<file path="src/rtl/pipeline_hazard_controller.sv">
// rtl/pipeline_hazard_controller.sv - stall/flush/bubble sequencer for the five-stage pipeline
module pipeline_hazard_controller #(
  parameter int REG_ADD_WIDTH    = 5,
  parameter int D_CACHE_LW_WIDTH = 3,
  parameter int COUNT_WIDTH      = 32
) (
  input  logic                        CLK,
  input  logic                        RESET_N,
  input  logic [REG_ADD_WIDTH-1:0]    ID_RS1_ADDRESS,
  input  logic [REG_ADD_WIDTH-1:0]    ID_RS2_ADDRESS,
  input  logic                        ID_RS1_USED,
  input  logic                        ID_RS2_USED,
  input  logic [REG_ADD_WIDTH-1:0]    EX_RD_ADDRESS,
  input  logic                        EX_RD_WRITE_ENABLE,
  input  logic [D_CACHE_LW_WIDTH-1:0] EX_DATA_CACHE_LOAD,
  input  logic                        EX_MULDIV_VALID,
  input  logic                        BRANCH_TAKEN,
  input  logic                        I_CACHE_READY,
  input  logic                        MEM_ACCESS_VALID,
  input  logic                        D_CACHE_READY,
  input  logic                        MULDIV_DONE,
  output logic                        MULDIV_START,
  output logic                        STALL_PROGRAM_COUNTER,
  output logic                        STALL_INSTRUCTION_FETCH,
  output logic                        STALL_INSTRUCTION_DECODE,
  output logic                        STALL_EXECUTION_STAGE,
  output logic                        STALL_DATA_MEMORY,
  output logic                        FLUSH_INSTRUCTION_FETCH,
  output logic                        FLUSH_INSTRUCTION_DECODE,
  output logic                        BUBBLE_MEMORY_STAGE,
  output logic [COUNT_WIDTH-1:0]      STALL_CYCLES
);

  typedef enum logic [1:0] {
    ST_IDLE = 2'd0,
    ST_BUSY = 2'd1,
    ST_HOLD = 2'd2
  } md_state_t;

  md_state_t              r_state;
  md_state_t              w_state_next;
  logic [COUNT_WIDTH-1:0] r_stall_cycles;

  logic w_dmiss;
  logic w_rs1_match;
  logic w_rs2_match;
  logic w_load_use;
  logic w_md_wait;
  logic w_md_start;
  logic w_stall_ex;
  logic w_stall_id;
  logic w_stall_if;
  logic w_branch;

  // Hazard terms derived from the current-cycle datapath inputs.
  always_comb begin
    w_dmiss     = MEM_ACCESS_VALID & ~D_CACHE_READY;
    w_rs1_match = ID_RS1_USED & (ID_RS1_ADDRESS == EX_RD_ADDRESS);
    w_rs2_match = ID_RS2_USED & (ID_RS2_ADDRESS == EX_RD_ADDRESS);
    w_load_use  = (EX_DATA_CACHE_LOAD != '0) & EX_RD_WRITE_ENABLE &
                  (EX_RD_ADDRESS != '0) & (w_rs1_match | w_rs2_match);
  end

  // Mul/div sequencer next state; START depends only on state, valid and dmiss.
  always_comb begin
    w_state_next = r_state;
    w_md_start   = 1'b0;
    w_md_wait    = 1'b0;
    case (r_state)
      ST_IDLE: begin
        // The start cycle itself holds EX; a D-miss defers the start.
        w_md_wait = EX_MULDIV_VALID;
        if (EX_MULDIV_VALID && !w_dmiss) begin
          w_md_start   = 1'b1;
          w_state_next = ST_BUSY;
        end
      end
      ST_BUSY: begin
        // EX captures the result in the DONE cycle unless MEM is missing.
        w_md_wait = ~(MULDIV_DONE & ~w_dmiss);
        if (MULDIV_DONE) begin
          w_state_next = w_dmiss ? ST_HOLD : ST_IDLE;
        end
      end
      ST_HOLD: begin
        // Result is parked in the unit until MEM lets the pipeline move.
        w_md_wait = w_dmiss;
        if (!w_dmiss) begin
          w_state_next = ST_IDLE;
        end
      end
      default: begin
        w_state_next = ST_IDLE;
      end
    endcase
  end

  // Stall chain from the back of the pipe forward, with taken-branch override.
  always_comb begin
    w_stall_ex = w_dmiss | w_md_wait;
    w_stall_id = w_stall_ex | w_load_use;
    w_stall_if = w_stall_id | ~I_CACHE_READY;
    w_branch   = BRANCH_TAKEN & ~w_stall_ex;
  end

  // Output mux: reset forces everything held/flushed, then branch beats load-use and I-miss.
  always_comb begin
    MULDIV_START             = w_md_start;
    STALL_DATA_MEMORY        = w_dmiss;
    STALL_EXECUTION_STAGE    = w_stall_ex;
    STALL_INSTRUCTION_DECODE = w_stall_id;
    STALL_INSTRUCTION_FETCH  = w_stall_if;
    STALL_PROGRAM_COUNTER    = w_stall_if;
    BUBBLE_MEMORY_STAGE      = w_stall_ex & ~w_dmiss;
    FLUSH_INSTRUCTION_DECODE = w_load_use & ~w_stall_ex;
    FLUSH_INSTRUCTION_FETCH  = ~I_CACHE_READY & ~w_stall_id;
    if (w_branch) begin
      // Younger instructions are dead; let the PC load the target.
      FLUSH_INSTRUCTION_FETCH  = 1'b1;
      FLUSH_INSTRUCTION_DECODE = 1'b1;
      STALL_PROGRAM_COUNTER    = 1'b0;
      STALL_INSTRUCTION_FETCH  = 1'b0;
      STALL_INSTRUCTION_DECODE = 1'b0;
    end
    if (!RESET_N) begin
      MULDIV_START             = 1'b0;
      STALL_DATA_MEMORY        = 1'b1;
      STALL_EXECUTION_STAGE    = 1'b1;
      STALL_INSTRUCTION_DECODE = 1'b1;
      STALL_INSTRUCTION_FETCH  = 1'b1;
      STALL_PROGRAM_COUNTER    = 1'b1;
      BUBBLE_MEMORY_STAGE      = 1'b1;
      FLUSH_INSTRUCTION_DECODE = 1'b1;
      FLUSH_INSTRUCTION_FETCH  = 1'b1;
    end
  end

  // Mul/div state register; reset abandons any operation in flight.
  always_ff @(posedge CLK) begin
    if (!RESET_N) begin
      r_state <= ST_IDLE;
    end else begin
      r_state <= w_state_next;
    end
  end

  // Front-end stall counter, wrapping naturally at its width.
  always_ff @(posedge CLK) begin
    if (!RESET_N) begin
      r_stall_cycles <= '0;
    end else if (STALL_PROGRAM_COUNTER) begin
      r_stall_cycles <= r_stall_cycles + {{(COUNT_WIDTH-1){1'b0}}, 1'b1};
    end
  end

  assign STALL_CYCLES = r_stall_cycles;

endmodule

</file>
<file path="config.mk">
export PLATFORM = ihp-sg13g2
export DESIGN_NAME = pipeline_hazard_controller
export DESIGN_NICKNAME = d
export VERILOG_FILES = /design/src/rtl/pipeline_hazard_controller.sv
export SDC_FILE = /design/constraint.sdc
export NUM_CORES = 1
export LEC_CHECK = 0
export BUFFER_PORTS_ARGS = -buffer_cell sg13g2_buf_2
export CORE_MARGIN = 20
export CORE_UTILIZATION = 48
export CTS_CLUSTER_DIAMETER = 50
export DETAILED_ROUTE_END_ITERATION = 10
export PLACE_DENSITY = 0.78
export SETUP_SLACK_MARGIN = 0.2
export SLEW_MARGIN = 20
export SYNTH_ARGS = -nofsm -noshare
export SYNTH_HDL_FRONTEND = slang
export SYNTH_SLANG_ARGS = --single-unit
</file>
<file path="constraint.sdc">
create_clock -name CLK -period 1.4 [get_ports CLK]
set_clock_uncertainty 0.1 [all_clocks]
set_input_delay 0.14 -clock CLK [delete_from_list [all_inputs] [get_ports CLK]]
set_output_delay 0.14 -clock CLK [all_outputs]
set_load 0.02 [all_outputs]
</file>
==> impl_results.md, run 1 <==
- Period minus WS final: 1.41 ns
- Mapped cell area: 3930 um^2
- Tap Cells: 0
- CTS buffer count: 9
- Synth Warn #: 1
- Final setup vio count: 1
- Core area: about 8000 um^2
- Clock slew at reported path FFs: 0.04 ns
- CP Launch Type: primary input
- Leading area contributor after synthesis: dfrbpq_1
- Ys flop type: dfrbpq_1
- Cell Rows: 23
- Count leader, synth: and2_1
- Failing checks: setup timing
- Hold crit path type: primary input to flip-flop
- Max-slew violation count: 0
- Synth top area cells: dfrbpq_1 42%, mux2_1 12%, and2_1 8.5%
- GR Util Metal4: 0%
- Worst setup EP type: flip-flop
- Skew-Pair Late Insertion Delay: approximately 0.22 ns
- Number of global-route vias before repair: ~2,200
- Max H-tree Level: 3
- CTS max path bufs: 2
- # diodes: 0
- Syn Area/Cell: 15.6 um^2
- GRT overflow: 0
- Vias: 2,242
- Starting Density: 50.1%
- Top cells by count, synth: 37 x and2_1, 34 x dfrbpq_1, 34 x nor2_1, 27 x mux2_1, 17 x nand3_1
- Root Driver: buf_4
- First-pass GRT wire length: about 14 mm
- RSZ-0062 raised after global routing: true
- Post-Syn Instances: 252
- Largest net degree at the start of global routing: 9
- Drt first-iter violations: 207
- Sequential-to-total area share from yosys stat: 42.4%
- Die Y: 130 um
- Most used routing layer: Metal2
- Nets: 441
- Tot GR Track Use: 7.23%
- Placed insts: 378
- Die width: about 130 um
- CTS tree: built
- Core Util, Final: between 70% and 80%
- Initial antenna violation count: 0
- HPWL Detailed: around 6.8 mm
- GP Congestion: 0.613
- Area growth, synth to finish: 49.5%
- # DRC: 0
- Io pins: 70
- Delay-heaviest family, CP: buffers and inverters
- GRT Metal2 Usage: a little under a fifth
- Worst Path Buf+Inv: 6
- Worst-Margin Slew: 0.188 ns
- Crit path DAT: 1.42 ns
- Status: finished with violations
- Total Power: 2.13 mW
- ANT nets after route: 0
- Max_slew headroom: 92.5%
- DRT Wirelength: 9.81 mm
- Slowest CP cell: mux2_1
- Worst path required time: 1.41 ns
- Fmax: 0.710 GHz
- Metal3 Usage GRT: 11.0%
- Number of fill cells: 353
- Die ar.: 17,000 um^2
- Routed WL per cell: approximately 24 um
- Sink Count: 34
- Fin Hold WS: roughly 0.047 ns
- Finished Layout Cells: about 420
- Max incr delay on CP: 0.17 ns
- Port buffer count: 69
- Final worst setup slack: -0.00905 ns
- Final hold viol count: 0
- PwrDens: 362 nW/um^2
- Worst Setup Path Type: primary input to flip-flop
- Critical path peak fanout: 8
- Vias per cell: between 5 and 6
- Final period util: 101%
- Synth top area share: between 40 and 50%
- Share of cells above drive strength 1: 30.7%
- Netlist cell types: 28
- DRT Pass-1 Iters: 4
- Max-fanout violation count: 0
- Maxcap violations: 0
- Worst vdd rail ir drop: 2.79 mV
- Synth Register Bits: 34
- CP Cell Sequence: buf_16 > buf_1 > xor2_1 > nor4_2 > a22oi_1 > buf_1 > o21ai_1 > buf_2 > buf_8 > buf_16 > nand4_1 > mux2_1
- Leakage: 168 nW
metal layers:
metal	wire length, um	up-vias	part of all wire [%]
Metal2	5240	975	53
Metal4	610	0	6.2
Metal5	0	-	0
Metal1	-	1186	-
Metal3	3960	81	40
through the flow:
| step | TNS [ns] | cell area [um^2] | setup WS, ns |
|---|---|---|---|
| floorplan | 0 | 4230 | 0.00968 |
| global placement | -0.995 | 5020 | -0.0741 |
| detailed placement | -1.86 | 5020 | -0.120 |
| CTS | 0 | 5590 | 0.0667 |
| global route | -0.288 | 5870 | -0.0580 |
| finish | -0.00905 | 5870 | -0.00905 |
state kept, by name, indices dropped and copies added (netlist names):
name,flops
r_state,2
STALL_CYCLES,32
worst paths after layout:
kind	startpoint	end	slack (ns)	depth (start not counted)
worst max-delay path	EX_RD_ADDRESS[4]	STALL_CYCLES[7]$_SDFFE_PN0P_	-0.009	12
worst max register to register	r_state[0]$_SDFFE_PN0P_	STALL_CYCLES[2]$_SDFFE_PN0P_	0.04	10
worst min register to register	STALL_CYCLES[1]$_SDFFE_PN0P_	STALL_CYCLES[1]$_SDFFE_PN0P_	0.25	2
worst min-delay path	RESET_N	STALL_CYCLES[1]$_SDFFE_PN0P_	0.05	3
kinds of logic (layout without fill, tap and decap cells):
family / count (synthesis) / count (layout) / synth area share [%]
simple gates: 138 / 138 / 32.0
flops: 34 / 34 / 42.4
xor+xnor: 10 / 10 / 3.70
buf+inv: 26 / 158 / 5.17
mux: 27 / 27 / 12.5
other cells: 1 / 34 / 0.185
compound gates: 16 / 16 / 4.11
what timing repair did:
action | 4_1_cts | 5_1_grt
hold endpoints to repair | 1 | 0
resized for setup | 33 | 24
setup buffers | 14 | 8
endpoints found under the setup margin | 38 | 40
cloned | 0 | 0
pin swaps | 25 | 16
hold buffers | 1 | 0
report_power, final:
group          total (mW)  internal (mW)  switching (mW)
clock network       0.503          0.256           0.247
registers            1.33           1.33         0.00706
logic               0.290          0.154           0.136
cell usage in the layout (no fill, tap or decap), drive strengths merged, types with 6 or more instances in the layout:
cell type,n
inv,16
dfrbpq,34
tiehi,34
nand4,13
buf,141
nor2,34
nor4,7
a21oi,6
nand2,7
xor2,8
mux2,27
nand3,17
and2,37
cell type report:
type,count,area [um^2],share of cell area [%]
sequential,34,1690,28.7
clock inverter,6,32.7,0.556
timing repair buffer,132,1550,26.4
multi-input combinational,191,2160,36.8
clock buffer,10,138,2.35
tie,34,247,4.20
inverter,10,58.1,0.989
tightest hold or removal path, cell delays in order:
cell	delay [ns]
buf_2	0.08
nand4_1	0.07
o21ai_1	0.05
No activity file was read; power rests on OpenSTA's default activity.
==> run 2, diff against run 1 <==
- CORE_UTILIZATION: 48 -> 45
- PLACE_DENSITY: 0.78 -> 0.73
- SKIP_CTS_REPAIR_TIMING: default -> 1
==> impl_results.md, run 2 (synthesized netlist as in run 1, its figures left out) <==
- GRT overflow: 0
- CTS max path bufs: 2
- Sw power: 0.381 mW
- Die ar.: 17,800 um^2
- DP Area: 5030 um^2
- GP Congestion: about 0.61
- CP Launch Type: flip-flop
- Leakage: 203 nW
- PwrDens: 360 nW/um^2
- RSZ-0062 raised after global routing: true
- Worst setup EP type: flip-flop
- Switching Fraction: 18.1%
- WHS Path Cells: 3
- Post-route cell area: 5840 um^2
- # DRC: 0
- Area growth, synth to finish: 48.6%
- Maxcap violations: 0
- Worst vdd rail ir drop: ~3.4 mV
- Flop-to-flop setup slack: 0.01 ns
- Worst hold start: RESET_N
- CTS buffer count: 9
- Routed WL per cell: 22.0 um
- Largest net degree at the start of global routing: 9
- Port buffer count: 69
- Root Driver: buf_4
- Clock Power Share: 23.6%
- Tot GR Track Use: 6.93%
- Status: finished clean
- CTS tree: built
- Most frequent cells in the layout: 67 x buf_2, 45 x buf_1, 36 x and2_1
- Final setup vio count: 0
- Final hold viol count: 0
- # diodes: 0
- Cell Rows: 24
- Clock slew at reported path FFs: 0.05 ns
- Max reg flops: 32
- Hold crit path type: primary input to flip-flop
- Period minus WS final: approximately 1.4 ns
- Comb power frac: between 10% and 20%
- Core area: approximately 8400 um^2
- Nets: approximately 440
- Share of cells above drive strength 1: about 31%
- Reg area: 1690 um^2
- Skew-Pair Late Insertion Delay: ~0.23 ns
- Io pins: 70
- Drt first-iter violations: 153
- Starting Density: between 40% and 50%
- DRT Wirelength: 9.20 mm
- Worst Setup Path Type: flip-flop to flip-flop
- Critical path peak fanout: 3
- Hold path endpoint: r_state[1]$_SDFFE_PN0P_
- Max-fanout violation count: 0
- Number of global-route vias before repair: 2,149
- Vias: 2,155
- Initial antenna violation count: 0
- Path depth of the worst reg2reg path: 7
- Sink Count: 34
- Tap Cells: 0
- Die width: 133 um
- Number of fill cells: ~430
- Reg-to-reg startpoint: STALL_CYCLES[11]$_SDFFE_PN0P_
- HPWL Detailed: between 6 and 7 mm
- Max H-tree Level: 3
- Worst-Margin Slew: 0.212 ns
- Multi-input gate area: about 2200 um^2
- Final period util: 99.2%
- Fmax: 0.720 GHz
- Commonest non-fill, non-tap cell in the layout: buf_2
- Pint: 1.72 mW
- Reg2reg end: STALL_CYCLES[30]$_SDFFE_PN0P_
- Max-slew violation count: 0
- Total Power: 2.10 mW
- Crit path DAT: between 1 and 1.5 ns
- ANT nets after route: 0
- DRT Pass-1 Iters: 4
- First-pass GRT wire length: between 10 and 15 mm
- Die Y: 133 um
- Worst path required time: roughly 1.4 ns
- Max_slew headroom: 91.5%
- Seq pwr share: 63.4%
- Vias per cell: 5.16
run 2: critical path, cell delays in order, from the launching register on:
cell and delay, ns:
dfrbpq_2 0.19, and4_1 0.18, and4_1 0.17, nand3_1 0.14
buf_1 0.11, nor4_2 0.10, nand3_1 0.12, mux2_1 0.15
run 2: through the flow:
step                cells  worst slack, ns  TNS, ns  hold WS [ns]  utilization [%]
floorplan             285          0.00968        0         0.149                -
global placement      381          -0.0821    -1.23         0.202             59.5
detailed placement    381           -0.120    -1.69         0.212             59.5
CTS                   396          -0.0904   -0.442       -0.0242             61.4
global route          418          -0.0709   -0.647        0.0168             69.1
finish                418           0.0112        0        0.0189             69.1
run 2: worst max-delay path by stage:
stage                                   from                             to  slack [ns]
2_1_floorplan  STALL_CYCLES[11]$_SDFFE_PN0P_  STALL_CYCLES[30]$_SDFFE_PN0P_        0.01
3_3_place_gp                EX_RD_ADDRESS[4]   STALL_CYCLES[7]$_SDFFE_PN0P_       -0.08
3_5_place_dp                EX_RD_ADDRESS[4]  STALL_CYCLES[23]$_SDFFE_PN0P_       -0.12
4_1_cts              r_state[0]$_SDFFE_PN0P_        STALL_INSTRUCTION_FETCH       -0.09
5_1_grt        STALL_CYCLES[11]$_SDFFE_PN0P_  STALL_CYCLES[30]$_SDFFE_PN0P_       -0.07
6_report       STALL_CYCLES[11]$_SDFFE_PN0P_  STALL_CYCLES[30]$_SDFFE_PN0P_        0.01
run 2: layout make-up:
cell class / instances / area share (%)
repair buffers: 134 / 25.7
multi-input cells: 191 / 37.4
clock inverters: 6 / 0.559
inverters: 10 / 0.963
tie cells: 34 / 4.23
flip-flops and latches: 34 / 28.9
clock buffers: 9 / 2.24
run 2: routing by layer:
metal   share of wire, %  global-route usage (%)  vias up  routed length (um)
Metal4               1.5                       0        2                 136
Metal2                55                    17.1      934                5080
Metal5             0.033                       0        -                   3
Metal1                 -                       -     1191                   -
Metal3                43                    11.3       28                3990
run 2: power by group through the flow:
stage / clock (mW) / sequential [mW] / combinational (mW)
2_1_floorplan: 0 / 1.35 / 0.105
3_3_place_gp: 0 / 1.35 / 0.186
3_5_place_dp: 0 / 1.35 / 0.191
4_1_cts: 0.513 / 1.33 / 0.191
5_1_grt: 0.549 / 1.33 / 0.295
6_report: 0.495 / 1.33 / 0.274
==> run 3, diff against run 2 <==
- CORE_ASPECT_RATIO: default -> 1.5
- CORE_MARGIN: 20 -> 25
==> impl_results.md, run 3 (synthesized netlist as in run 1, its figures left out) <==
- Status: finished clean
- Most frequent CP cell: buf_16
- Port buffer count: 69
- Worst Setup Path Type: flip-flop to output port
- Final worst setup slack: 0.0409 ns
- CTS max path bufs: 2
- Cell Rows: 29
- Total Power: 2.09 mW
- Initial antenna violation count: 0
- Post-route cell area: between 5000 and 6000 um^2
- Worst path required time: 1.16 ns
- Drt first-iter violations: 76
- Critical path peak fanout: 6
- HPWL Detailed: slightly above 7 mm
- Finished Layout Cells: roughly 410
- GP Congestion: roughly 0.54
- DRT Pass-1 Iters: 4
- Placement Setup Slack: -0.102 ns
- First-pass GRT wire length: between 10 and 15 mm
- Nets: roughly 430
- # DRC: 0
- Leakage: 198 nW
- DP Area: 5020 um^2
- Most frequent cells in the layout: 68 x buf_2, 38 x buf_1, 36 x and2_1
- Share of cells above drive strength 1: roughly 31%
- Fin Hold WS: 0.0119 ns
- Io pins: 70
- Skew-Pair Late Insertion Delay: 0.22 ns
- Die Y: 164 um
- Final setup vio count: 0
- Core Util, Final: between 60% and 70%
- Max_slew headroom: 92.1%
- Worst-Margin Slew: 0.198 ns
- # diodes: 0
- Routed WL per cell: approximately 22 um
- Max-fanout violation count: 0
- Maxcap violations: 0
- Max H-tree Level: 3
- Placed insts: 376
- CP Cell Sequence: nand2b_1 > a21oi_2 > nor4_2 > o21ai_1 > buf_8 > buf_16 > buf_16 > buf_16
- CTS buffer count: 9
- RSZ-0062 raised after global routing: true
- Tap Cells: 0
- Fmax: 0.736 GHz
- Die width: 126 um
- Max incr delay on CP: about 0.20 ns
- Final period util: 97.1%
- Core area: roughly 8300 um^2
- Max reg flops: 32
- Final hold viol count: 0
- CTS tree: built
- Sink Count: 34
- CP Launch Type: flip-flop
- Root Driver: buf_4
- Vias: 2,080
- Setup tns final: 0 ns
- Max-slew violation count: 0
- Tot GR Track Use: around 5.9%
- Slowest CP cell: dfrbpq_2
- Number of global-route vias before repair: roughly 2,100
- Clock slew at reported path FFs: 0.04 ns
- GRT overflow: 0
- Area growth, synth to finish: 46.2%
- Delay-heaviest family, CP: buffers and inverters
- Largest net degree at the start of global routing: 9
- Crit path DAT: 1.12 ns
- Commonest non-fill, non-tap cell in the layout: buf_2
- Starting Density: a little under half
- Worst Path Buf+Inv: 4
- Vias per cell: 5.09
- DRT Wirelength: 8.97 mm
- Worst vdd rail ir drop: 2.88 mV
- Hold crit path type: primary input to flip-flop
- Die ar.: 20,800 um^2
- Worst setup EP type: output port
- ANT nets after route: 0
- PwrDens: 364 nW/um^2
- Period minus WS final: 1.36 ns
[run 3: worst paths after layout]
check | to | cells past startpoint | startpoint | slack [ns]
max | STALL_PROGRAM_COUNTER | 8 | r_state[0]$_SDFFE_PN0P_ | 0.04
min | r_state[1]$_SDFFE_PN0P_ | 3 | MULDIV_DONE | 0.01
max reg2reg | STALL_CYCLES[23]$_SDFFE_PN0P_ | 9 | r_state[0]$_SDFFE_PN0P_ | 0.05
min reg2reg | STALL_CYCLES[1]$_SDFFE_PN0P_ | 2 | STALL_CYCLES[1]$_SDFFE_PN0P_ | 0.22
[run 3: cell type report]
cell class | count | area [um^2]
Clock buffer | 10 | 138
Clock inverter | 6 | 32.7
Fill cell | 420 | 2570
Inverter | 10 | 54.4
Multi-Input combinational cell | 191 | 2180
Sequential cell | 34 | 1690
Tie cell | 34 | 247
Timing Repair Buffer | 124 | 1400
[run 3: per-layer routing]
layer	vias up	share of wire [%]	routed length, um	global-route usage [%]
Metal1	1165	-	-	-
Metal2	878	58	5240	15.7
Metal3	33	39	3520	8.92
Metal4	4	1.9	174	0
Metal5	-	0.37	33	0
[run 3: power by group]
| group | total, mW | internal, mW | switching [mW] |
|---|---|---|---|
| clock | 0.497 | 0.256 | 0.241 |
| combinational | 0.259 | 0.135 | 0.124 |
| sequential | 1.33 | 1.33 | 0.00584 |
| total | 2.09 | 1.72 | 0.371 |
[run 3: worst reg2reg max path, stage by stage (launching register included)]
cell	delay, ns
dfrbpq_2	0.20
nand2b_1	0.11
a21oi_2	0.10
nor4_2	0.05
o21ai_1	0.06
buf_8	0.12
buf_2	0.10
buf_8	0.09
nand4_1	0.13
mux2_1	0.16
